This design was run with modified .lib files in place of the original ASAP7 PDK's. Gate delays, capacitances and power were changed (see the excerpt below), so these are not the results of the original ASAP7. The PDK's .lef, .gds and wire RC files are unchanged.

**config.mk**
```make
export PLATFORM = asap7
export DESIGN_NAME = decode_stage_flat
export DESIGN_NICKNAME = d
export VERILOG_FILES = /design/src/rtl/decode_stage_if.sv /design/src/rtl/decode_stage.sv /design/src/flat_wrapper.sv
export SDC_FILE = /design/constraint.sdc
export NUM_CORES = 1
export LEC_CHECK = 0
export BUFFER_PORTS_ARGS = -buffer_cell BUFx4_ASAP7_75t_R
export CAP_MARGIN = 5
export CELL_PAD_IN_SITES_DETAIL_PLACEMENT = 0
export CELL_PAD_IN_SITES_GLOBAL_PLACEMENT = 1
export CORE_ASPECT_RATIO = 1.4
export CORE_UTILIZATION = 35
export CORNER = TC
export DETAILED_ROUTE_END_ITERATION = 10
export GPL_TIMING_DRIVEN = 0
export PLACE_DENSITY = 0.77
export REMOVE_ABC_BUFFERS = 1
export SETUP_SLACK_MARGIN = 40.0
export SLEW_MARGIN = 20
export SYNTH_ARGS = -nofsm -noshare
export SYNTH_HDL_FRONTEND = slang
export SYNTH_SLANG_ARGS = --single-unit
export TC_NLDM_LIB_FILES = /design/modified/asap7sc7p5t_AO_RVT_TT_nldm_211120.lib /design/modified/asap7sc7p5t_INVBUF_RVT_TT_nldm_220122.lib /design/modified/asap7sc7p5t_OA_RVT_TT_nldm_211120.lib /design/modified/asap7sc7p5t_SIMPLE_RVT_TT_nldm_211120.lib /design/modified/asap7sc7p5t_SEQ_RVT_TT_nldm_220123.lib
```
**constraint.sdc**
```tcl
# times in ps, capacitances in fF
create_clock -name clk -period 330 [get_ports clk]
set_clock_uncertainty 10 [all_clocks]
set_input_delay 33 -clock clk [delete_from_list [all_inputs] [get_ports clk]]
set_output_delay 33 -clock clk [all_outputs]
set_load 1 [all_outputs]
```
**src/rtl/decode_stage_if.sv**
```systemverilog
// decode_stage_if: IF -> ID -> EX handshake and control bundle for the decode stage
// Ports (signals):
//   if_valid/if_instr/if_pc : instruction offered by IF
//   id_ready                : decode stage accepts the offered instruction
//   ex_ready/flush          : EX back-pressure and branch/jump squash
//   ex_valid..illegal       : registered ID/EX contents consumed by EX, M, WB
//   stall_cnt               : load-use bubbles inserted since reset
// Modports: master = IF/EX side, slave = decode stage.
interface decode_stage_if #(
    parameter int XLEN  = 32,
    parameter int CNT_W = 16
);
    logic             if_valid;
    logic [31:0]      if_instr;
    logic [XLEN-1:0]  if_pc;
    logic             id_ready;
    logic             ex_ready;
    logic             flush;
    logic             ex_valid;
    logic [XLEN-1:0]  ex_pc;
    logic [4:0]       Rd;
    logic [4:0]       Ra;
    logic [4:0]       Rb;
    logic [2:0]       Extop;
    logic             ALUASrc;
    logic [1:0]       ALUBSrc;
    logic [3:0]       ALUctr;
    logic             MemWr;
    logic             Jump;
    logic             MemtoReg;
    logic             RegWr;
    logic [1:0]       Branch;
    logic             illegal;
    logic [CNT_W-1:0] stall_cnt;

    modport master (
        output if_valid, if_instr, if_pc, ex_ready, flush,
        input  id_ready, ex_valid, ex_pc, Rd, Ra, Rb, Extop, ALUASrc, ALUBSrc, ALUctr,
               MemWr, Jump, MemtoReg, RegWr, Branch, illegal, stall_cnt
    );

    modport slave (
        input  if_valid, if_instr, if_pc, ex_ready, flush,
        output id_ready, ex_valid, ex_pc, Rd, Ra, Rb, Extop, ALUASrc, ALUBSrc, ALUctr,
               MemWr, Jump, MemtoReg, RegWr, Branch, illegal, stall_cnt
    );
endinterface

```
**src/rtl/decode_stage.sv**
```systemverilog
// decode_stage: RV32 decode into the ID/EX register with load-use bubble insertion and flush
// Ports:
//   clk    : rising-edge clock
//   Resetn : synchronous active-low reset
//   bus    : decode_stage_if.slave (IF handshake, EX handshake/flush, registered control bundle)
module decode_stage #(
    parameter int XLEN  = 32,
    parameter int CNT_W = 16
) (
    input  logic           clk,
    input  logic           Resetn,
    decode_stage_if.slave  bus
);
    typedef struct packed {
        logic            valid;
        logic [XLEN-1:0] pc;
        logic [4:0]      rd;
        logic [4:0]      ra;
        logic [4:0]      rb;
        logic [2:0]      extop;
        logic            asrc;
        logic [1:0]      bsrc;
        logic [3:0]      aluctr;
        logic            memwr;
        logic            jump;
        logic            mtr;
        logic            regwr;
        logic [1:0]      branch;
        logic            illegal;
    } ctrl_t;

    ctrl_t            r_idex;
    ctrl_t            w_dec;
    logic [CNT_W-1:0] r_stall_cnt;
    logic             w_use1;
    logic             w_use2;
    logic             w_hazard;
    logic             w_advance;
    logic [6:0]       w_op;
    logic [2:0]       w_f3;
    logic [6:0]       w_f7;

    assign w_op = bus.if_instr[6:0];
    assign w_f3 = bus.if_instr[14:12];
    assign w_f7 = bus.if_instr[31:25];

    // Undecodable words keep only valid/pc/register fields; all controls stay 0.
    always_comb begin
        w_dec         = '0;
        w_use1        = 1'b0;
        w_use2        = 1'b0;
        w_dec.valid   = 1'b1;
        w_dec.pc      = bus.if_pc;
        w_dec.rd      = bus.if_instr[11:7];
        w_dec.ra      = bus.if_instr[19:15];
        w_dec.rb      = bus.if_instr[24:20];
        w_dec.illegal = 1'b1;
        case (w_op)
            7'b0110011: if ((w_f7 == 7'b0000000 && w_f3 != 3'b001 && w_f3 != 3'b101) ||
                            (w_f7 == 7'b0100000 && w_f3 == 3'b000)) begin
                w_dec.illegal = 1'b0;
                // ALUctr low bits line up with funct3 for slt..and
                w_dec.aluctr  = w_f7[5] ? 4'b0001 : {1'b0, w_f3};
                w_dec.regwr   = 1'b1;
                w_use1        = 1'b1;
                w_use2        = 1'b1;
            end
            7'b0010011: if (w_f3 != 3'b001 && w_f3 != 3'b101) begin
                w_dec.illegal = 1'b0;
                w_dec.aluctr  = {1'b0, w_f3};
                w_dec.bsrc    = 2'b10;
                w_dec.regwr   = 1'b1;
                w_use1        = 1'b1;
            end
            7'b0110111: begin
                w_dec.illegal = 1'b0;
                w_dec.extop   = 3'b001;
                w_dec.bsrc    = 2'b10;
                w_dec.aluctr  = 4'b1111;
                w_dec.regwr   = 1'b1;
            end
            7'b0000011: if (w_f3 == 3'b010) begin
                w_dec.illegal = 1'b0;
                w_dec.bsrc    = 2'b10;
                w_dec.mtr     = 1'b1;
                w_dec.regwr   = 1'b1;
                w_use1        = 1'b1;
            end
            7'b0100011: if (w_f3 == 3'b010) begin
                w_dec.illegal = 1'b0;
                w_dec.extop   = 3'b010;
                w_dec.bsrc    = 2'b10;
                w_dec.memwr   = 1'b1;
                w_use1        = 1'b1;
                w_use2        = 1'b1;
            end
            7'b1100011: if (w_f3 == 3'b000 || w_f3 == 3'b001) begin
                w_dec.illegal = 1'b0;
                w_dec.extop   = 3'b011;
                w_dec.aluctr  = 4'b1000;
                w_dec.branch  = w_f3[0] ? 2'b10 : 2'b01;
                w_use1        = 1'b1;
                w_use2        = 1'b1;
            end
            7'b1101111: begin
                w_dec.illegal = 1'b0;
                w_dec.extop   = 3'b100;
                w_dec.asrc    = 1'b1;
                w_dec.bsrc    = 2'b01;
                w_dec.jump    = 1'b1;
                w_dec.regwr   = 1'b1;
            end
            default: ;
        endcase
        if (w_dec.rd == 5'd0) w_dec.regwr = 1'b0;
    end

    assign w_hazard  = r_idex.valid & r_idex.mtr & (r_idex.rd != 5'd0) &
                       (((r_idex.rd == w_dec.ra) & w_use1) | ((r_idex.rd == w_dec.rb) & w_use2));
    assign w_advance = ~r_idex.valid | bus.ex_ready;

    always_ff @(posedge clk) begin
        if (!Resetn) begin
            r_idex      <= '0;
            r_stall_cnt <= '0;
        end else if (bus.flush) begin
            r_idex      <= '0;
        end else if (w_advance) begin
            r_idex      <= (bus.if_valid & ~w_hazard) ? w_dec : '0;
            if (bus.if_valid && w_hazard && r_stall_cnt != '1)
                r_stall_cnt <= r_stall_cnt + CNT_W'(1);
        end
    end

    assign bus.id_ready  = (w_advance & ~w_hazard) | bus.flush;
    assign bus.ex_valid  = r_idex.valid;
    assign bus.ex_pc     = r_idex.pc;
    assign bus.Rd        = r_idex.rd;
    assign bus.Ra        = r_idex.ra;
    assign bus.Rb        = r_idex.rb;
    assign bus.Extop     = r_idex.extop;
    assign bus.ALUASrc   = r_idex.asrc;
    assign bus.ALUBSrc   = r_idex.bsrc;
    assign bus.ALUctr    = r_idex.aluctr;
    assign bus.MemWr     = r_idex.memwr;
    assign bus.Jump      = r_idex.jump;
    assign bus.MemtoReg  = r_idex.mtr;
    assign bus.RegWr     = r_idex.regwr;
    assign bus.Branch    = r_idex.branch;
    assign bus.illegal   = r_idex.illegal;
    assign bus.stall_cnt = r_stall_cnt;
endmodule

```
**src/flat_wrapper.sv**
```systemverilog
// flat-port wrapper written by rule: the top's interface ports become plain ports
module decode_stage_flat 
#(
    parameter int XLEN  = 32,
    parameter int CNT_W = 16
)
  (clk, Resetn, bus_if_valid, bus_if_instr, bus_if_pc, bus_ex_ready, bus_flush, bus_id_ready, bus_ex_valid, bus_ex_pc, bus_Rd, bus_Ra, bus_Rb, bus_Extop, bus_ALUASrc, bus_ALUBSrc, bus_ALUctr, bus_MemWr, bus_Jump, bus_MemtoReg, bus_RegWr, bus_Branch, bus_illegal, bus_stall_cnt);
  decode_stage_if #(.XLEN(XLEN), .CNT_W(CNT_W)) bus_i ();
  input  logic clk;
  input  logic Resetn;
  input wire logic [$bits(bus_i.if_valid)-1:0] bus_if_valid;
  input wire logic [$bits(bus_i.if_instr)-1:0] bus_if_instr;
  input wire logic [$bits(bus_i.if_pc)-1:0] bus_if_pc;
  input wire logic [$bits(bus_i.ex_ready)-1:0] bus_ex_ready;
  input wire logic [$bits(bus_i.flush)-1:0] bus_flush;
  output wire logic [$bits(bus_i.id_ready)-1:0] bus_id_ready;
  output wire logic [$bits(bus_i.ex_valid)-1:0] bus_ex_valid;
  output wire logic [$bits(bus_i.ex_pc)-1:0] bus_ex_pc;
  output wire logic [$bits(bus_i.Rd)-1:0] bus_Rd;
  output wire logic [$bits(bus_i.Ra)-1:0] bus_Ra;
  output wire logic [$bits(bus_i.Rb)-1:0] bus_Rb;
  output wire logic [$bits(bus_i.Extop)-1:0] bus_Extop;
  output wire logic [$bits(bus_i.ALUASrc)-1:0] bus_ALUASrc;
  output wire logic [$bits(bus_i.ALUBSrc)-1:0] bus_ALUBSrc;
  output wire logic [$bits(bus_i.ALUctr)-1:0] bus_ALUctr;
  output wire logic [$bits(bus_i.MemWr)-1:0] bus_MemWr;
  output wire logic [$bits(bus_i.Jump)-1:0] bus_Jump;
  output wire logic [$bits(bus_i.MemtoReg)-1:0] bus_MemtoReg;
  output wire logic [$bits(bus_i.RegWr)-1:0] bus_RegWr;
  output wire logic [$bits(bus_i.Branch)-1:0] bus_Branch;
  output wire logic [$bits(bus_i.illegal)-1:0] bus_illegal;
  output wire logic [$bits(bus_i.stall_cnt)-1:0] bus_stall_cnt;
  assign bus_i.if_valid = bus_if_valid;
  assign bus_i.if_instr = bus_if_instr;
  assign bus_i.if_pc = bus_if_pc;
  assign bus_i.ex_ready = bus_ex_ready;
  assign bus_i.flush = bus_flush;
  assign bus_id_ready = bus_i.id_ready;
  assign bus_ex_valid = bus_i.ex_valid;
  assign bus_ex_pc = bus_i.ex_pc;
  assign bus_Rd = bus_i.Rd;
  assign bus_Ra = bus_i.Ra;
  assign bus_Rb = bus_i.Rb;
  assign bus_Extop = bus_i.Extop;
  assign bus_ALUASrc = bus_i.ALUASrc;
  assign bus_ALUBSrc = bus_i.ALUBSrc;
  assign bus_ALUctr = bus_i.ALUctr;
  assign bus_MemWr = bus_i.MemWr;
  assign bus_Jump = bus_i.Jump;
  assign bus_MemtoReg = bus_i.MemtoReg;
  assign bus_RegWr = bus_i.RegWr;
  assign bus_Branch = bus_i.Branch;
  assign bus_illegal = bus_i.illegal;
  assign bus_stall_cnt = bus_i.stall_cnt;
  decode_stage #(.XLEN(XLEN), .CNT_W(CNT_W)) u_core (.clk(clk), .Resetn(Resetn), .bus(bus_i));
endmodule
```
**asap7_excerpts/config.mk**
```make
# From asap7/config.mk (excerpt)
# A value set with ?= is a default, which the design's own settings replace.
export DONT_USE_CELLS          = *x1p*_ASAP7* *xp*_ASAP7*
export DONT_USE_CELLS          += SDF* ICG*
export IO_PLACER_H             ?= M4
export IO_PLACER_V             ?= M5
export MIN_ROUTING_LAYER       ?= M2
export MIN_CLK_ROUTING_LAYER   ?= M4
export MAX_ROUTING_LAYER       ?= M7
```
**asap7_excerpts/tech.lef**
```lef
# From asap7/lef/asap7_tech_1x_201209.lef (excerpt)
LAYER M1
  TYPE ROUTING ;
  DIRECTION VERTICAL ;
  PITCH 0.036 ;
  WIDTH 0.018 ;
END M1
LAYER M2
  TYPE ROUTING ;
  DIRECTION HORIZONTAL ;
  WIDTH 0.018 ;
  PITCH 0.045 0.036 ;
END M2
LAYER M3
  TYPE ROUTING ;
  DIRECTION VERTICAL ;
  PITCH 0.036 ;
  WIDTH 0.018 ;
END M3
LAYER M4
  TYPE ROUTING ;
  DIRECTION HORIZONTAL ;
  PITCH 0.048 ;
  WIDTH 0.024 ;
END M4
LAYER M5
  TYPE ROUTING ;
  DIRECTION VERTICAL ;
  PITCH 0.048 ;
  WIDTH 0.024 ;
END M5
LAYER M6
  TYPE ROUTING ;
  DIRECTION HORIZONTAL ;
  PITCH 0.064 ;
  WIDTH 0.032 ;
END M6
LAYER M7
  TYPE ROUTING ;
  DIRECTION VERTICAL ;
  PITCH 0.064 ;
  WIDTH 0.032 ;
  TYPE ROUTING ;
  DIRECTION VERTICAL ;
END M7
# From asap7/lef/asap7sc7p5t_28_R_1x_220121a.lef (excerpt)
SITE asap7sc7p5t
  CLASS CORE ;
  SIZE 0.054 BY 0.270 ;
END asap7sc7p5t
```
**asap7_excerpts/setRC.tcl**
```tcl
# From asap7/setRC.tcl (excerpt)
# kohm/um and fF/um, for estimates until the routed wires are extracted.
set_layer_rc -layer M2 -resistance 4.62311E-02 -capacitance 1.84542E-01
set_layer_rc -layer M3 -resistance 3.63251E-02 -capacitance 1.53955E-01
set_layer_rc -layer M4 -resistance 2.03083E-02 -capacitance 1.89434E-01
set_layer_rc -layer M5 -resistance 1.93005E-02 -capacitance 1.71593E-01
set_layer_rc -layer M6 -resistance 1.18619E-02 -capacitance 1.76146E-01
set_layer_rc -layer M7 -resistance 1.25311E-02 -capacitance 1.47030E-01
set_wire_rc -signal -resistance 3.23151E-02 -capacitance 1.73323E-01
set_wire_rc -clock -resistance 5.13971E-02 -capacitance 1.44549E-01
```
**asap7_excerpts/modified/cells.lib**
```liberty
/* modified .lib (not the original values) */
/* An excerpt, not the whole library; the values are the modified ones that the flow read. Cells:
   for some kinds of gate, the type with the most instances after synthesis (run 1). Some cells of
   the worst setup path after synthesis (run 1) are included. Some of that path's arcs have their
   delay table, with only the index points near the path's slews and loads. Of an arc's conditions,
   only those that set its delay on the path are kept. Further tables are examples, with their first
   few index points only. Units and nominal conditions, the same in each file, are given once.
   Everything else is left out. */
/* /design/modified/asap7sc7p5t_AO_RVT_TT_nldm_211120.lib (modified) */
library (asap7sc7p5t_AO_RVT_TT_nldm_211120) {
  delay_model : table_lookup;
  capacitive_load_unit (1,ff);
  leakage_power_unit : "1pW";
  time_unit : "1ps";
  voltage_unit : "1V";
  nom_voltage : 0.7;
  lu_table_template (delay_template_7x7_x1) {
    variable_1 : input_net_transition;
    variable_2 : total_output_net_capacitance;
  }
  power_lut_template (power_template_7x7_x1) {
    variable_1 : input_transition_time;
    variable_2 : total_output_net_capacitance;
  }
  cell (AO21x1_ASAP7_75t_R) {
    area : 0.08748;
    pin (Y) {
      direction : output;
      function : "(A1 * A2) + (B)";
      max_capacitance : 46.08;
      timing () {
        related_pin : "A1";
        timing_sense : positive_unate;
        timing_type : combinational;
        cell_fall (delay_template_7x7_x1) {
          index_1 ("5, 10, 20, 40");
          index_2 ("0.72, 1.44");
          values ( \
            "18.915, 21.8313", \
            "20.3218, 23.2418", \
            "23.4502, 26.3589", \
            "28.7228, 31.7306" \
          );
        }
      }
    }
    pin (A1) {
      direction : input;
      capacitance : 0.550465;
    }
    pin (A2) {
      direction : input;
      capacitance : 0.56432;
    }
    pin (B) {
      direction : input;
      capacitance : 0.56503;
    }
  }
  cell (AO32x1_ASAP7_75t_R) {
    area : 0.11664;
    leakage_power () {
      value : 46.3897;
    }
    pin (Y) {
      direction : output;
      function : "(A1 * A2 * A3) + (B1 * B2)";
      max_capacitance : 46.08;
      internal_power () {
        related_pin : "B2";
        when : "(!A1 * !A2 * !A3 * B1)";
        rise_power (power_template_7x7_x1) {
          index_1 ("5, 10, 20");
          index_2 ("0.72, 1.44");
          values ( \
            "0.0575305, 0.059617", \
            "0.056117, 0.0581795", \
            "0.0539481, 0.0554887" \
          );
        }
      }
    }
    pin (A1) {
      direction : input;
      capacitance : 0.497375;
    }
    pin (A2) {
      direction : input;
      capacitance : 0.412703;
    }
    pin (A3) {
      direction : input;
      capacitance : 0.460674;
    }
    pin (B1) {
      direction : input;
      capacitance : 0.43862;
    }
    pin (B2) {
      direction : input;
      capacitance : 0.397122;
    }
  }
}
/* /design/modified/asap7sc7p5t_INVBUF_RVT_TT_nldm_220122.lib (modified) */
library (asap7sc7p5t_INVBUF_RVT_TT_nldm_211120) {
  lu_table_template (delay_template_7x7_x1) {
    variable_1 : input_net_transition;
    variable_2 : total_output_net_capacitance;
  }
  cell (BUFx2_ASAP7_75t_R) {
    area : 0.0729;
    leakage_power () {
      value : 75.0343;
    }
    pin (Y) {
      direction : output;
      function : "A";
      max_capacitance : 92.16;
    }
    pin (A) {
      direction : input;
      capacitance : 0.491537;
    }
  }
  cell (BUFx3_ASAP7_75t_R) {
    area : 0.08748;
    pin (Y) {
      direction : output;
      function : "A";
      max_capacitance : 92.16;
      timing () {
        related_pin : "A";
        timing_sense : positive_unate;
        timing_type : combinational;
        cell_fall (delay_template_7x7_x1) {
          index_1 ("10, 20, 40");
          index_2 ("1.44, 2.88, 5.76");
          values ( \
            "15.583, 17.4814, 20.6751", \
            "18.7191, 20.6009, 23.7769", \
            "23.9943, 25.974, 29.2552" \
          );
        }
      }
    }
    pin (A) {
      direction : input;
      capacitance : 0.579223;
    }
  }
  cell (INVx1_ASAP7_75t_R) {
    area : 0.04374;
    leakage_power () {
      value : 28.6489;
    }
    pin (Y) {
      direction : output;
      function : "!A";
      max_capacitance : 46.08;
      timing () {
        related_pin : "A";
        timing_sense : negative_unate;
        timing_type : combinational;
        cell_rise (delay_template_7x7_x1) {
          index_1 ("5, 10, 20");
          index_2 ("0.72, 1.44");
          values ( \
            "5.04222, 7.18411", \
            "6.35053, 8.47961", \
            "8.46304, 11.1461" \
          );
        }
      }
    }
    pin (A) {
      direction : input;
      capacitance : 0.43395;
    }
  }
}
/* /design/modified/asap7sc7p5t_OA_RVT_TT_nldm_211120.lib (modified) */
library (asap7sc7p5t_OA_RVT_TT_nldm_211120) {
  lu_table_template (delay_template_7x7_x1) {
    variable_1 : input_net_transition;
    variable_2 : total_output_net_capacitance;
  }
  cell (OA211x2_ASAP7_75t_R) {
    area : 0.11664;
    pin (Y) {
      direction : output;
      function : "(A1 * B * C) + (A2 * B * C)";
      max_capacitance : 92.16;
      timing () {
        related_pin : "B";
        timing_sense : positive_unate;
        timing_type : combinational;
        when : "(A1 * A2 * C)";
        cell_fall (delay_template_7x7_x1) {
          index_1 ("5, 10");
          index_2 ("1.44, 2.88, 5.76");
          values ( \
            "38.9499, 43.4, 50.5352", \
            "40.8873, 45.3747, 52.4678" \
          );
        }
      }
    }
    pin (A1) {
      direction : input;
      capacitance : 0.400235;
    }
    pin (A2) {
      direction : input;
      capacitance : 0.423865;
    }
    pin (B) {
      direction : input;
      capacitance : 0.322926;
    }
    pin (C) {
      direction : input;
      capacitance : 0.331652;
    }
  }
  cell (OA21x2_ASAP7_75t_R) {
    area : 0.10206;
    leakage_power () {
      value : 117.363;
    }
    pin (Y) {
      direction : output;
      function : "(A1 * B) + (A2 * B)";
      max_capacitance : 92.16;
    }
    pin (A1) {
      direction : input;
      capacitance : 0.454841;
    }
    pin (A2) {
      direction : input;
      capacitance : 0.479611;
    }
    pin (B) {
      direction : input;
      capacitance : 0.469576;
    }
  }
}
/* /design/modified/asap7sc7p5t_SIMPLE_RVT_TT_nldm_211120.lib (modified) */
library (asap7sc7p5t_SIMPLE_RVT_TT_nldm_211120) {
  lu_table_template (delay_template_7x7_x1) {
    variable_1 : input_net_transition;
    variable_2 : total_output_net_capacitance;
  }
  power_lut_template (power_template_7x7_x1) {
    variable_1 : input_transition_time;
    variable_2 : total_output_net_capacitance;
  }
  cell (AND2x2_ASAP7_75t_R) {
    area : 0.08748;
    leakage_power () {
      value : 85.378;
    }
    pin (Y) {
      direction : output;
      function : "(A * B)";
      max_capacitance : 92.16;
      internal_power () {
        related_pin : "B";
        rise_power (power_template_7x7_x1) {
          index_1 ("5, 10, 20");
          index_2 ("1.44, 2.88, 5.76");
          values ( \
            "0.166342, 0.173873, 0.181584", \
            "0.163129, 0.170577, 0.178465", \
            "0.157342, 0.161664, 0.168543" \
          );
        }
      }
    }
    pin (A) {
      direction : input;
      capacitance : 0.41566;
    }
    pin (B) {
      direction : input;
      capacitance : 0.452637;
    }
  }
  cell (AND5x1_ASAP7_75t_R) {
    area : 0.11664;
    pin (Y) {
      direction : output;
      function : "(A * B * C * D * E)";
      max_capacitance : 368.64;
      timing () {
        related_pin : "E";
        timing_sense : positive_unate;
        timing_type : combinational;
        cell_fall (delay_template_7x7_x1) {
          index_1 ("10, 20");
          index_2 ("5.76, 11.52, 23.04");
          values ( \
            "25.2367, 36.7789, 59.6405", \
            "27.5255, 39.0684, 61.9333" \
          );
        }
      }
    }
    pin (A) {
      direction : input;
      capacitance : 0.44329;
    }
    pin (B) {
      direction : input;
      capacitance : 0.402189;
    }
    pin (C) {
      direction : input;
      capacitance : 0.401391;
    }
    pin (D) {
      direction : input;
      capacitance : 0.402629;
    }
    pin (E) {
      direction : input;
      capacitance : 0.434321;
    }
  }
  cell (NAND2x1_ASAP7_75t_R) {
    area : 0.08748;
    leakage_power () {
      value : 40.1436;
    }
    pin (Y) {
      direction : output;
      function : "(!A) + (!B)";
      max_capacitance : 46.08;
      timing () {
        related_pin : "A";
        timing_sense : negative_unate;
        timing_type : combinational;
        cell_rise (delay_template_7x7_x1) {
          index_1 ("5, 10, 20");
          index_2 ("0.72, 1.44");
          values ( \
            "9.02808, 11.6069", \
            "10.5205, 13.184", \
            "13.7031, 16.3164" \
          );
        }
      }
    }
    pin (A) {
      direction : input;
      capacitance : 0.653521;
    }
    pin (B) {
      direction : input;
      capacitance : 0.653618;
    }
  }
  cell (NOR2x1_ASAP7_75t_R) {
    area : 0.08748;
    leakage_power () {
      value : 46.7758;
    }
    pin (Y) {
      direction : output;
      function : "(!A * !B)";
      max_capacitance : 46.08;
      timing () {
        related_pin : "A";
        timing_sense : negative_unate;
        timing_type : combinational;
        cell_rise (delay_template_7x7_x1) {
          index_1 ("5, 10, 20");
          index_2 ("0.72, 1.44");
          values ( \
            "6.17244, 8.03836", \
            "7.17242, 9.05307", \
            "8.76012, 10.8528" \
          );
        }
      }
    }
    pin (A) {
      direction : input;
      capacitance : 0.730993;
    }
    pin (B) {
      direction : input;
      capacitance : 0.742541;
    }
  }
  cell (OR4x1_ASAP7_75t_R) {
    area : 0.10206;
    leakage_power () {
      value : 43.5252;
    }
    pin (Y) {
      direction : output;
      function : "(A) + (B) + (C) + (D)";
      max_capacitance : 46.08;
      timing () {
        related_pin : "A";
        timing_sense : positive_unate;
        timing_type : combinational;
        cell_fall (delay_template_7x7_x1) {
          index_1 ("20, 40");
          index_2 ("2.88, 5.76, 11.52");
          values ( \
            "40.0732, 49.7937, 67.1698", \
            "45.0471, 54.7752, 72.1387" \
          );
        }
      }
    }
    pin (A) {
      direction : input;
      capacitance : 0.399437;
    }
    pin (B) {
      direction : input;
      capacitance : 0.369743;
    }
    pin (C) {
      direction : input;
      capacitance : 0.367011;
    }
    pin (D) {
      direction : input;
      capacitance : 0.380045;
    }
  }
  cell (OR5x1_ASAP7_75t_R) {
    area : 0.11664;
    pin (Y) {
      direction : output;
      function : "(A) + (B) + (C) + (D) + (E)";
      max_capacitance : 46.08;
      timing () {
        related_pin : "C";
        timing_sense : positive_unate;
        timing_type : combinational;
        cell_fall (delay_template_7x7_x1) {
          index_1 ("10, 20, 40, 80");
          index_2 ("0.72, 1.44, 2.88");
          values ( \
            "38.8359, 42.8159, 49.2136", \
            "40.6224, 44.6149, 51.0195", \
            "44.0197, 48.0335, 54.418", \
            "49.633, 53.771, 60.3484" \
          );
        }
      }
    }
    pin (A) {
      direction : input;
      capacitance : 0.346163;
    }
    pin (B) {
      direction : input;
      capacitance : 0.314677;
    }
    pin (C) {
      direction : input;
      capacitance : 0.313564;
    }
    pin (D) {
      direction : input;
      capacitance : 0.313986;
    }
    pin (E) {
      direction : input;
      capacitance : 0.338982;
    }
  }
  cell (XOR2x2_ASAP7_75t_R) {
    area : 0.16038;
    leakage_power () {
      value : 174.685;
    }
    pin (Y) {
      direction : output;
      function : "(A * !B) + (!A * B)";
      max_capacitance : 92.16;
      timing () {
        related_pin : "A";
        timing_sense : positive_unate;
        timing_type : combinational;
        when : "!B";
        cell_rise (delay_template_7x7_x1) {
          index_1 ("5, 10, 20");
          index_2 ("1.44, 2.88");
          values ( \
            "19.4857, 22.7904", \
            "20.5062, 23.8086", \
            "22.3982, 25.6853" \
          );
        }
      }
    }
    pin (A) {
      direction : input;
      capacitance : 0.73667;
    }
    pin (B) {
      direction : input;
      capacitance : 0.777625;
    }
  }
}
/* /design/modified/asap7sc7p5t_SEQ_RVT_TT_nldm_220123.lib (modified) */
library (asap7sc7p5t_SEQ_RVT_TT_nldm_220123) {
  lu_table_template (delay_template_7x7) {
    variable_1 : input_net_transition;
    variable_2 : total_output_net_capacitance;
  }
  power_lut_template (passive_power_template_7x1) {
    variable_1 : input_transition_time;
  }
  cell (DFFHQNx1_ASAP7_75t_R) {
    area : 0.2916;
    leakage_power () {
      value : 140.14;
    }
    pin (QN) {
      direction : output;
      function : "IQN";
      max_capacitance : 46.08;
      timing () {
        related_pin : "CLK";
        timing_sense : non_unate;
        timing_type : rising_edge;
        cell_fall (delay_template_7x7) {
          index_1 ("5, 10");
          index_2 ("1.44, 2.88, 5.76");
          values ( \
            "44.5536, 51.8715, 62.8067", \
            "46.0825, 53.4011, 64.3366" \
          );
        }
      }
    }
    pin (CLK) {
      direction : input;
      capacitance : 0.313326;
      internal_power () {
        when : "(!D * !QN)";
        fall_power (passive_power_template_7x1) {
          index_1 ("5, 10, 20");
          values ( \
            "0.453331, 0.45062, 0.44596" \
          );
        }
      }
    }
    pin (D) {
      direction : input;
      capacitance : 0.368823;
    }
    ff (IQN,IQNN) {
      clocked_on : "CLK";
      next_state : "!D";
    }
  }
}
```
(results with the modified .lib)
# The excerpt's cells in the synthesized netlist (run 1)
# synth_cell_usage
cell,count,area_um2
INVx1,88,3.849
DFFHQNx1,77,22.453
AND2x2,69,6.036
AO32x1,52,6.065
BUFx2,32,2.333
AO21x1,23,2.012
NAND2x1,16,1.400
OA21x2,12,1.225
XOR2x2,10,1.604
NOR2x1,10,0.875
OA211x2,8,0.933
OR4x1,8,0.816
AND5x1,6,0.700
OR5x1,2,0.233
BUFx3,2,0.175
types not in the excerpt (14),63,6.882
total,478,57.591

# Worst setup path after synthesis (run 1), arc by arc
# OpenSTA, ideal clock, no wires.
# synth_path_start
kind,flip-flop to flip-flop
launch_clk_at_ps,0.0
# synth_arcs
cell,arc,edge_in_out,input_slew_ps,fanout,load_cap_fF,arc_delay_ps,t_out_ps
DFFHQNx1,CLK->QN,rise->fall,0.0,4,2.34,47.6,47.6
OR4x1,A->Y,fall->fall,27.5,6,3.32,43.4,91.0
OR5x1,C->Y,fall->fall,27.8,4,1.42,45.9,136.9
OR3x1,B->Y,fall->fall,19.0,2,0.90,27.8,164.7
AND5x1,E->Y,fall->fall,11.9,1,0.53,15.2,179.9
AO22x2,B1->Y,fall->fall,4.9,5,3.34,29.3,209.2
AO21x1,A1->Y,fall->fall,17.2,1,0.32,20.9,230.1
OA211x2,B->Y,fall->fall,7.1,1,0.58,37.1,267.2
BUFx3,A->Y,fall->fall,14.0,1,0.37,15.4,282.6
# synth_capture
arrival_ps,282.6
required_time_ps,315.8
setup_slack_ps,33.2

(results with the modified .lib)
==> reports/qor.yml, run 1 <==
synth:
  leading_register_cell_type_out_of_synthesis: "DFFHQNx1"
  mappedNetlistArea_sq_um: 57.6
  yosys-top-cells-area: "DFFHQNx1 39%, AO32x1 11%, AND2x2 10%, INVx1 6.7%, BUFx2 4.1%"
  synth_most_common_cell: "INVx1"
  synth.top_cell.area_share: 0.390
  yosysWarningCount: 1
  synth.cells.most_frequent: "88 x INVx1, 77 x DFFHQNx1, 69 x AND2x2"
  synth_top_area_cell: "DFFHQNx1"
  postSynthRegisterBits: 77
  portion_of_the_post_synthesis_area_used_by_sequential_elements: 0.390
  synthesis.instances: 478
  synthArstFlopShare: 0
  yosysUniqueCellTypes: 29
  syn-mean-instance-area_sq_um: 0.120
clocking:
  post_cts_clock_slew_at_the_launch_and_capture_registers_of_the_worst_setup_and_hold_paths_ps: 18
  ctsHtreeMaxLevel: 3
  tritoncts_clock_tree: "done"
  clockRootBuffer: "BUFx4"
  clock_latency_ps: 52
  tritoncts.num_buffers: 9
  clock_net_sink_count: 77
  number_of_buffers_on_the_longest_clock_path: 2
setup_path:
  start_kind: "flip-flop"
  reg2reg_depth: 11
  ff_to_ff_start: "u_core.bus.Rd[3]"
  critPathMaxFanout: 2
  setup.worst_path.start: "u_core.bus.Rd[3]"
  crit_path_end: "bus_id_ready"
  critical_path.reg2reg.endpoint: "u_core.bus.RegWr"
  critical_path.endpoint_type: "primary output"
  worst_ep_required_ps: 287
  critical_path_arrival_ps: 280
  setup.reg_to_reg.worst_slack_ps: 22
  critPathKind: "reg2out"
layout:
  final_core_util: 0.497
  num-nets-final: 703
  antenna_cells_inserted: 0
  final_design_area_no_fill_sq_um: 79.8
  area.growth.synth_to_final_pct: 38.5
  layout_cell_share_with_drive_strength_beyond_1: 0.476
placed_design:
  placement.io_buffers: 150
  gp_routability_congestion: 0.538
  place_worst_setup_slack_ps: -5.02
  hpwlAfterDp_um: 1050
  placed_cell_area_sq_um: 73.9
routing:
  totalWireLength_um: 1450
  drt-pass1-iter-count: 4
  route.detailed.vias_per_inst: 6.50
  routed-via-count: 4865
  routedWlPerCell_um: 1.94
  route.detailed.drc: 0
  antenna_left: 0
  detail_route.iter0.violations: 110
sta:
  fin_crit_ps: 323
  timing.final.setup_violations: 0
  hold_slack_ps: 5.76
  finalHoldViolCount: 0
  fmax_mhz: 3090
  post-route-period-util: 0.980
  post-route-worst-setup-slack_ps: 6.56
  worst_slew_pin_slew_ps: 128
  max_slew_margin: 0.599
  final_max_slew_viol_count: 0
  rsz0062_at_grt: "true"
die:
  die_width_um: 12.8
  num_rows: 55
  starting_density_of_the_core: 0.359
  core-area_sq_um: 160
  die_h_um: 17.2
  floorplan.io_pins: 151
  design.die.area_sq_um: 221
power_and_ir_drop:
  max-vdd-ir-drop_v: 0.00424
  p_leak_nw: 49.5
  power.share.sequential: 0.487
  comb_power_share: 0.148
  internal_power_w: 0.000353
  clock_power_share: 0.365
  power.net_switching_w: 0.000108
  p_sw_frac: 0.234
  power_density_mw_per_mm2: 5780
global_route:
  track_usage: 0.0789
  globalRouteOverflowTotal: 0
  grt_pass1_vias: 4744
  grt_max_degree: 63
  grt_first_pass_wirelength_um: 2250
hold_path:
  hold_path_class: "in2reg"
job:
  cap_viol_max_count: 0
status:
  run_status: "completed"
==> placed cells by master (no fill, tap or decap), drive strengths merged <==
master    n
BUF     192
INV      92
DFFHQN   77
AND2     69
AO32     52
AO21     23
AND3     23
NAND2    16
AND4     12
OA21     12
NOR2     10
XOR2     10
OR4       8
OA211     8
AND5      6
OAI21     6
OR3       5
AOI21     4
OR2       3
OA31      2
OR5       2
AO22      2
NOR3      1
AOI22     1
AO221     1
NAND3     1
XNOR2     1
==> power by group through the flow <==
| stage | sequential (W) | combinational (W) | clock (W) |
|---|---|---|---|
| 6_report | 0.000224 | 0.0000683 | 0.000168 |
| 5_1_grt | 0.000224 | 0.0000721 | 0.000180 |
| 4_1_cts | 0.000224 | 0.0000680 | 0.000171 |
| 3_5_place_dp | 0.000232 | 0.0000672 | 0 |
| 3_3_place_gp | 0.000232 | 0.0000667 | 0 |
| 2_1_floorplan | 0.000232 | 0.0000297 | 0 |
==> cell families (layout without fill, tap and decap cells) <==
group | count (synthesis) | count (layout) | share of synthesized area
AO/OA/AOI/OAI | 110 | 111 | 0.213
XOR/XNOR | 11 | 11 | 0.0306
buffers and inverters | 124 | 284 | 0.115
flip-flops | 77 | 77 | 0.390
AND/OR/NAND/NOR | 156 | 156 | 0.251
==> layer usage <==
layer	share of wire	wire length [um]	vias up	GRT usage
M1	-	-	1949	-
M2	0.33	486	2486	0.146
M3	0.48	696	321	0.157
M4	0.11	164	107	0.0433
M5	0.072	104	2	0.0417
M6	0	0	0	0
M7	0	0	-	0
==> cell type report <==
type | instances | area [sq um]
Sequential cell | 77 | 22.5
Multi-Input combinational cell | 278 | 28.8
Clock buffer | 12 | 1.59
Inverter | 88 | 3.85
Fill cell | 880 | 80.6
Clock inverter | 4 | 0.292
Timing Repair Buffer | 180 | 19.6
Tap cell | 110 | 3.21
==> worst min-delay path by stage <==
| stage | startpoint | end | slack (ps) | cells past startpoint |
|---|---|---|---|---|
| 6_report | bus_if_valid | u_core.bus.ex_valid | 6 | 3 |
| 2_1_floorplan | Resetn | u_core.bus.stall_cnt[10] | 21 | 1 |
| 5_1_grt | bus_if_valid | u_core.bus.ex_valid | 2 | 3 |
| 3_5_place_dp | u_core.bus.stall_cnt[9] | u_core.bus.stall_cnt[9] | 40 | 1 |
| 3_3_place_gp | u_core.bus.stall_cnt[9] | u_core.bus.stall_cnt[9] | 39 | 1 |
| 4_1_cts | bus_if_valid | u_core.bus.ex_valid | 4 | 3 |
==> critical path, stage by stage (launching register included) <==
cell      delay [ps]
DFFHQNx1          48
BUFx3             19
XOR2x2            28
AND4x1            18
AND4x1            18
OA31x2            30
OAI21x1           14
BUFx6f            18
AO21x1            20
BUFx4f            16
==> sequential cells by signal, indices dropped and copies added (netlist names) <==
signal and count:
u_core.bus.RegWr 1, u_core.bus.ALUctr 4, u_core.bus.MemWr 1, u_core.bus.Rb 5, u_core.bus.Branch 2, u_core.bus.Ra 5
u_core.bus.Jump 1, u_core.bus.stall_cnt 16, u_core.bus.Extop 1, u_core.bus.ex_valid 1, u_core.bus.ALUBSrc 1, u_core.bus.MemtoReg 1
u_core.bus.illegal 1, u_core.bus.ex_pc 32, u_core.bus.Rd 5
==> per-stage QoR <==
stage | setup TNS, ps | power, W | std cells
3_3_place_gp | -5776 | 0.000299 | 702
6_report | 0 | 0.000461 | 749
2_1_floorplan | -460 | 0.000262 | 442
4_1_cts | 0 | 0.000464 | 740
3_5_place_dp | -7.26 | 0.000299 | 706
5_1_grt | -4.99 | 0.000476 | 749
==> what timing repair did <==
item / 4_1_cts / 5_1_grt
endpoints found under the hold margin: 10 / 0
pin swaps: 20 / 53
hold buffers: 1 / 0
cloned: 1 / 3
setup buffers: 16 / 4
resized for setup: 4 / 18
endpoints found under the setup margin: 50 / 52
No activity file was read; power rests on OpenSTA's default activity.
==> run 2: changes to the inputs <==
==> constraint.sdc (replaced) <==
# times in ps, capacitances in fF
create_clock -name clk -period 310 [get_ports clk]
set_clock_uncertainty 10 [all_clocks]
set_input_delay 31 -clock clk [delete_from_list [all_inputs] [get_ports clk]]
set_output_delay 31 -clock clk [all_outputs]
set_load 1 [all_outputs]
(results with the modified .lib)
==> run 2 against run 1 <==
  * The flow now finishes with violations (negative setup slack)
  * Sequential power up 7%
  * Clock-buffer cell count is the same
  * Non-clock buffer count up 12
  * Critical path depth unchanged
  * Die area unchanged
  * First-iteration DRC count fell by 11%
  * Register-to-register slack got worse by 24 ps
  * Flip-flop and latch count did not move
  * Critical path type unchanged
  * Critical endpoint unchanged
  * Largest cell class unchanged
==> reports/qor.yml, run 2 (synthesized netlist as in run 1, its figures left out) <==
power_and_ir_drop:
  clock_power_share: 0.365  # about the same
  power.share.sequential: 0.486  # about the same
  max-vdd-ir-drop_v: 0.00451  # +6.5%
  power_density_mw_per_mm2: 6000  # +3.9%
  internal_power_w: 0.000376  # +6.5%
  comb_power_share: 0.149  # about the same
  p_sw_frac: 0.235  # +0.000829
  p_leak_nw: 52.5  # +6.1%
  power.net_switching_w: 0.000116  # +7.0%
die:
  floorplan.io_pins: 151  # unchanged
  num_rows: 55  # unchanged
  die_width_um: 12.8  # unchanged
  starting_density_of_the_core: 0.359  # unchanged
  design.die.area_sq_um: 221  # unchanged
  core-area_sq_um: 160  # unchanged
  die_h_um: 17.2  # unchanged
setup_path:
  critPathKind: "reg2out"
  start_kind: "flip-flop"
  critical_path.endpoint_type: "primary output"
  critPathMaxFanout: 2  # unchanged
  worst_ep_required_ps: 269  # -18 ps
  critical_path_arrival_ps: 280  # about the same
  reg2reg_depth: 13  # +2
layout:
  layout.cells.most_common: "BUFx4"
  seq_area_sq_um: 22.5  # unchanged
  area.growth.synth_to_final_pct: 42.3
  fill_cells: 868  # -1.4%
  final_design_area_no_fill_sq_um: 81.9  # +2.7%
  footprint_of_the_multi_input_gates_sq_um: 29.0  # +0.91%
  layout_cell_share_with_drive_strength_beyond_1: 0.491  # +0.0151
  antenna_cells_inserted: 0  # unchanged
  num-nets-final: 716  # +1.8%
  final_cell_mix: "158 x BUFx4, 88 x INVx1, 77 x DFFHQNx1"
  largest_register_ffs: 32  # unchanged
sta:
  finalHoldViolCount: 0  # unchanged
  fmax_mhz: 3120
  fin_crit_ps: 321
  post-route-worst-setup-slack_ps: -10.9  # -17.5 ps
  timing.final.setup_violations: 2  # +2
  post-route-period-util: 1.04
  worst_slew_pin_slew_ps: 129  # +0.120 ps
  rsz0062_at_grt: "true"
  max_slew_margin: 0.598  # about the same
  final_max_slew_viol_count: 0  # unchanged
clocking:
  clock_net_sink_count: 77  # unchanged
  clock_latency_ps: 52  # about the same
  tritoncts.num_buffers: 9  # unchanged
  ctsHtreeMaxLevel: 3  # unchanged
  tritoncts_clock_tree: "done"
  post_cts_clock_slew_at_the_launch_and_capture_registers_of_the_worst_setup_and_hold_paths_ps: 18  # about the same
  clockRootBuffer: "BUFx4"
  number_of_buffers_on_the_longest_clock_path: 2  # unchanged
placed_design:
  hpwlAfterDp_um: 1050  # unchanged
  place_worst_setup_slack_ps: -25.0  # -20.0 ps
  gp_routability_congestion: 0.538  # unchanged
  placed_cell_area_sq_um: 73.9  # unchanged
  placement.io_buffers: 150  # unchanged
global_route:
  grt_pass1_vias: 4808  # +1.3%
  grt_util_m2: 0.153  # +0.00742
  busiest_layer: "M3"
  m4_usage: 0.0433  # unchanged
  track_usage: 0.0818  # +0.00284
  gr-usage-m3: 0.163  # +0.00615
  grt_max_degree: 63  # unchanged
  grt_first_pass_wirelength_um: 2320  # +3.3%
  globalRouteOverflowTotal: 0  # unchanged
routing:
  routedWlPerCell_um: 1.96  # +1.0%
  antenna_left: 0  # unchanged
  routed-via-count: 4947  # +1.7%
  totalWireLength_um: 1490  # +2.8%
  route.detailed.vias_per_inst: 6.49  # about the same
  route.detailed.drc: 0  # unchanged
  detail_route.iter0.violations: 98  # -11%
  drt-pass1-iter-count: 4  # unchanged
status:
  violations: "negative setup slack"
  run_status: "complete, but fails checks"
hold_path:
  min_delay_path_depth: 3  # unchanged
  hold_path_class: "in2reg"
job:
  cap_viol_max_count: 0  # unchanged
run 2: worst max-delay path, stage by stage, from the launching register on:
cell and delay (ps):
DFFHQNx1 48, BUFx3 19, XOR2x2 28, AND4x1 18, AND4x1 18, OA31x2 30, OAI21x1 14, BUFx6f 17
AO21x1 20, BUFx4f 16
run 2: timing repair:
item                       CTS  global route
hold endpoints to repair    10             1
setup endpoints to repair   70            74
gates cloned                 6             0
hold buffers                 1             1
setup buffers               23             7
pin swaps                   78            36
gates resized for setup     32             9
run 2: area by class of cell:
cell class                      count  area share
Clock inverter                      4     0.00356
Clock buffer                       12      0.0194
Tap cell                          110      0.0392
Sequential cell                    77       0.274
Multi-Input combinational cell    279       0.354
Timing Repair Buffer              192       0.263
Inverter                           88      0.0472
run 2: worst paths after layout:
path	start	to	slack (ps)
setup / recovery	u_core.bus.Rd[3]	bus_id_ready	-11
hold / removal	bus_if_pc[8]	u_core.bus.ex_pc[8]	6
setup reg to reg	u_core.bus.Rd[3]	u_core.bus.stall_cnt[15]	-3
hold reg to reg	u_core.bus.stall_cnt[9]	u_core.bus.stall_cnt[9]	41
run 2: metrics by stage:
| step | utilization | hold WS [ps] | std cells | setup TNS [ps] | total power (W) |
|---|---|---|---|---|---|
| floorplan | - | 18.7 | 442 | -1716 | 0.000278 |
| global placement | 0.457 | 39.4 | 702 | -6951 | 0.000318 |
| detailed placement | 0.461 | 40.2 | 706 | -76.7 | 0.000319 |
| CTS | 0.499 | 2.07 | 752 | -16.3 | 0.000493 |
| global route | 0.511 | 0.933 | 762 | -100 | 0.000508 |
| finish | 0.511 | 5.51 | 762 | -13.5 | 0.000492 |
run 2: per-layer routing:
layer	up-vias	routed length, um	share of wire
M1	1978	-	-
M7	-	0	0
M6	0	0	0
M5	2	99	0.066
M3	308	727	0.49
M2	2559	499	0.33
M4	100	165	0.11
run 2: power by group through the flow:
stage	clock [W]	sequential [W]	combinational (W)
2_1_floorplan	0	0.000247	0.0000316
3_3_place_gp	0	0.000247	0.0000710
3_5_place_dp	0	0.000247	0.0000715
4_1_cts	0.000182	0.000239	0.0000722
5_1_grt	0.000192	0.000238	0.0000773
6_report	0.000180	0.000239	0.0000733
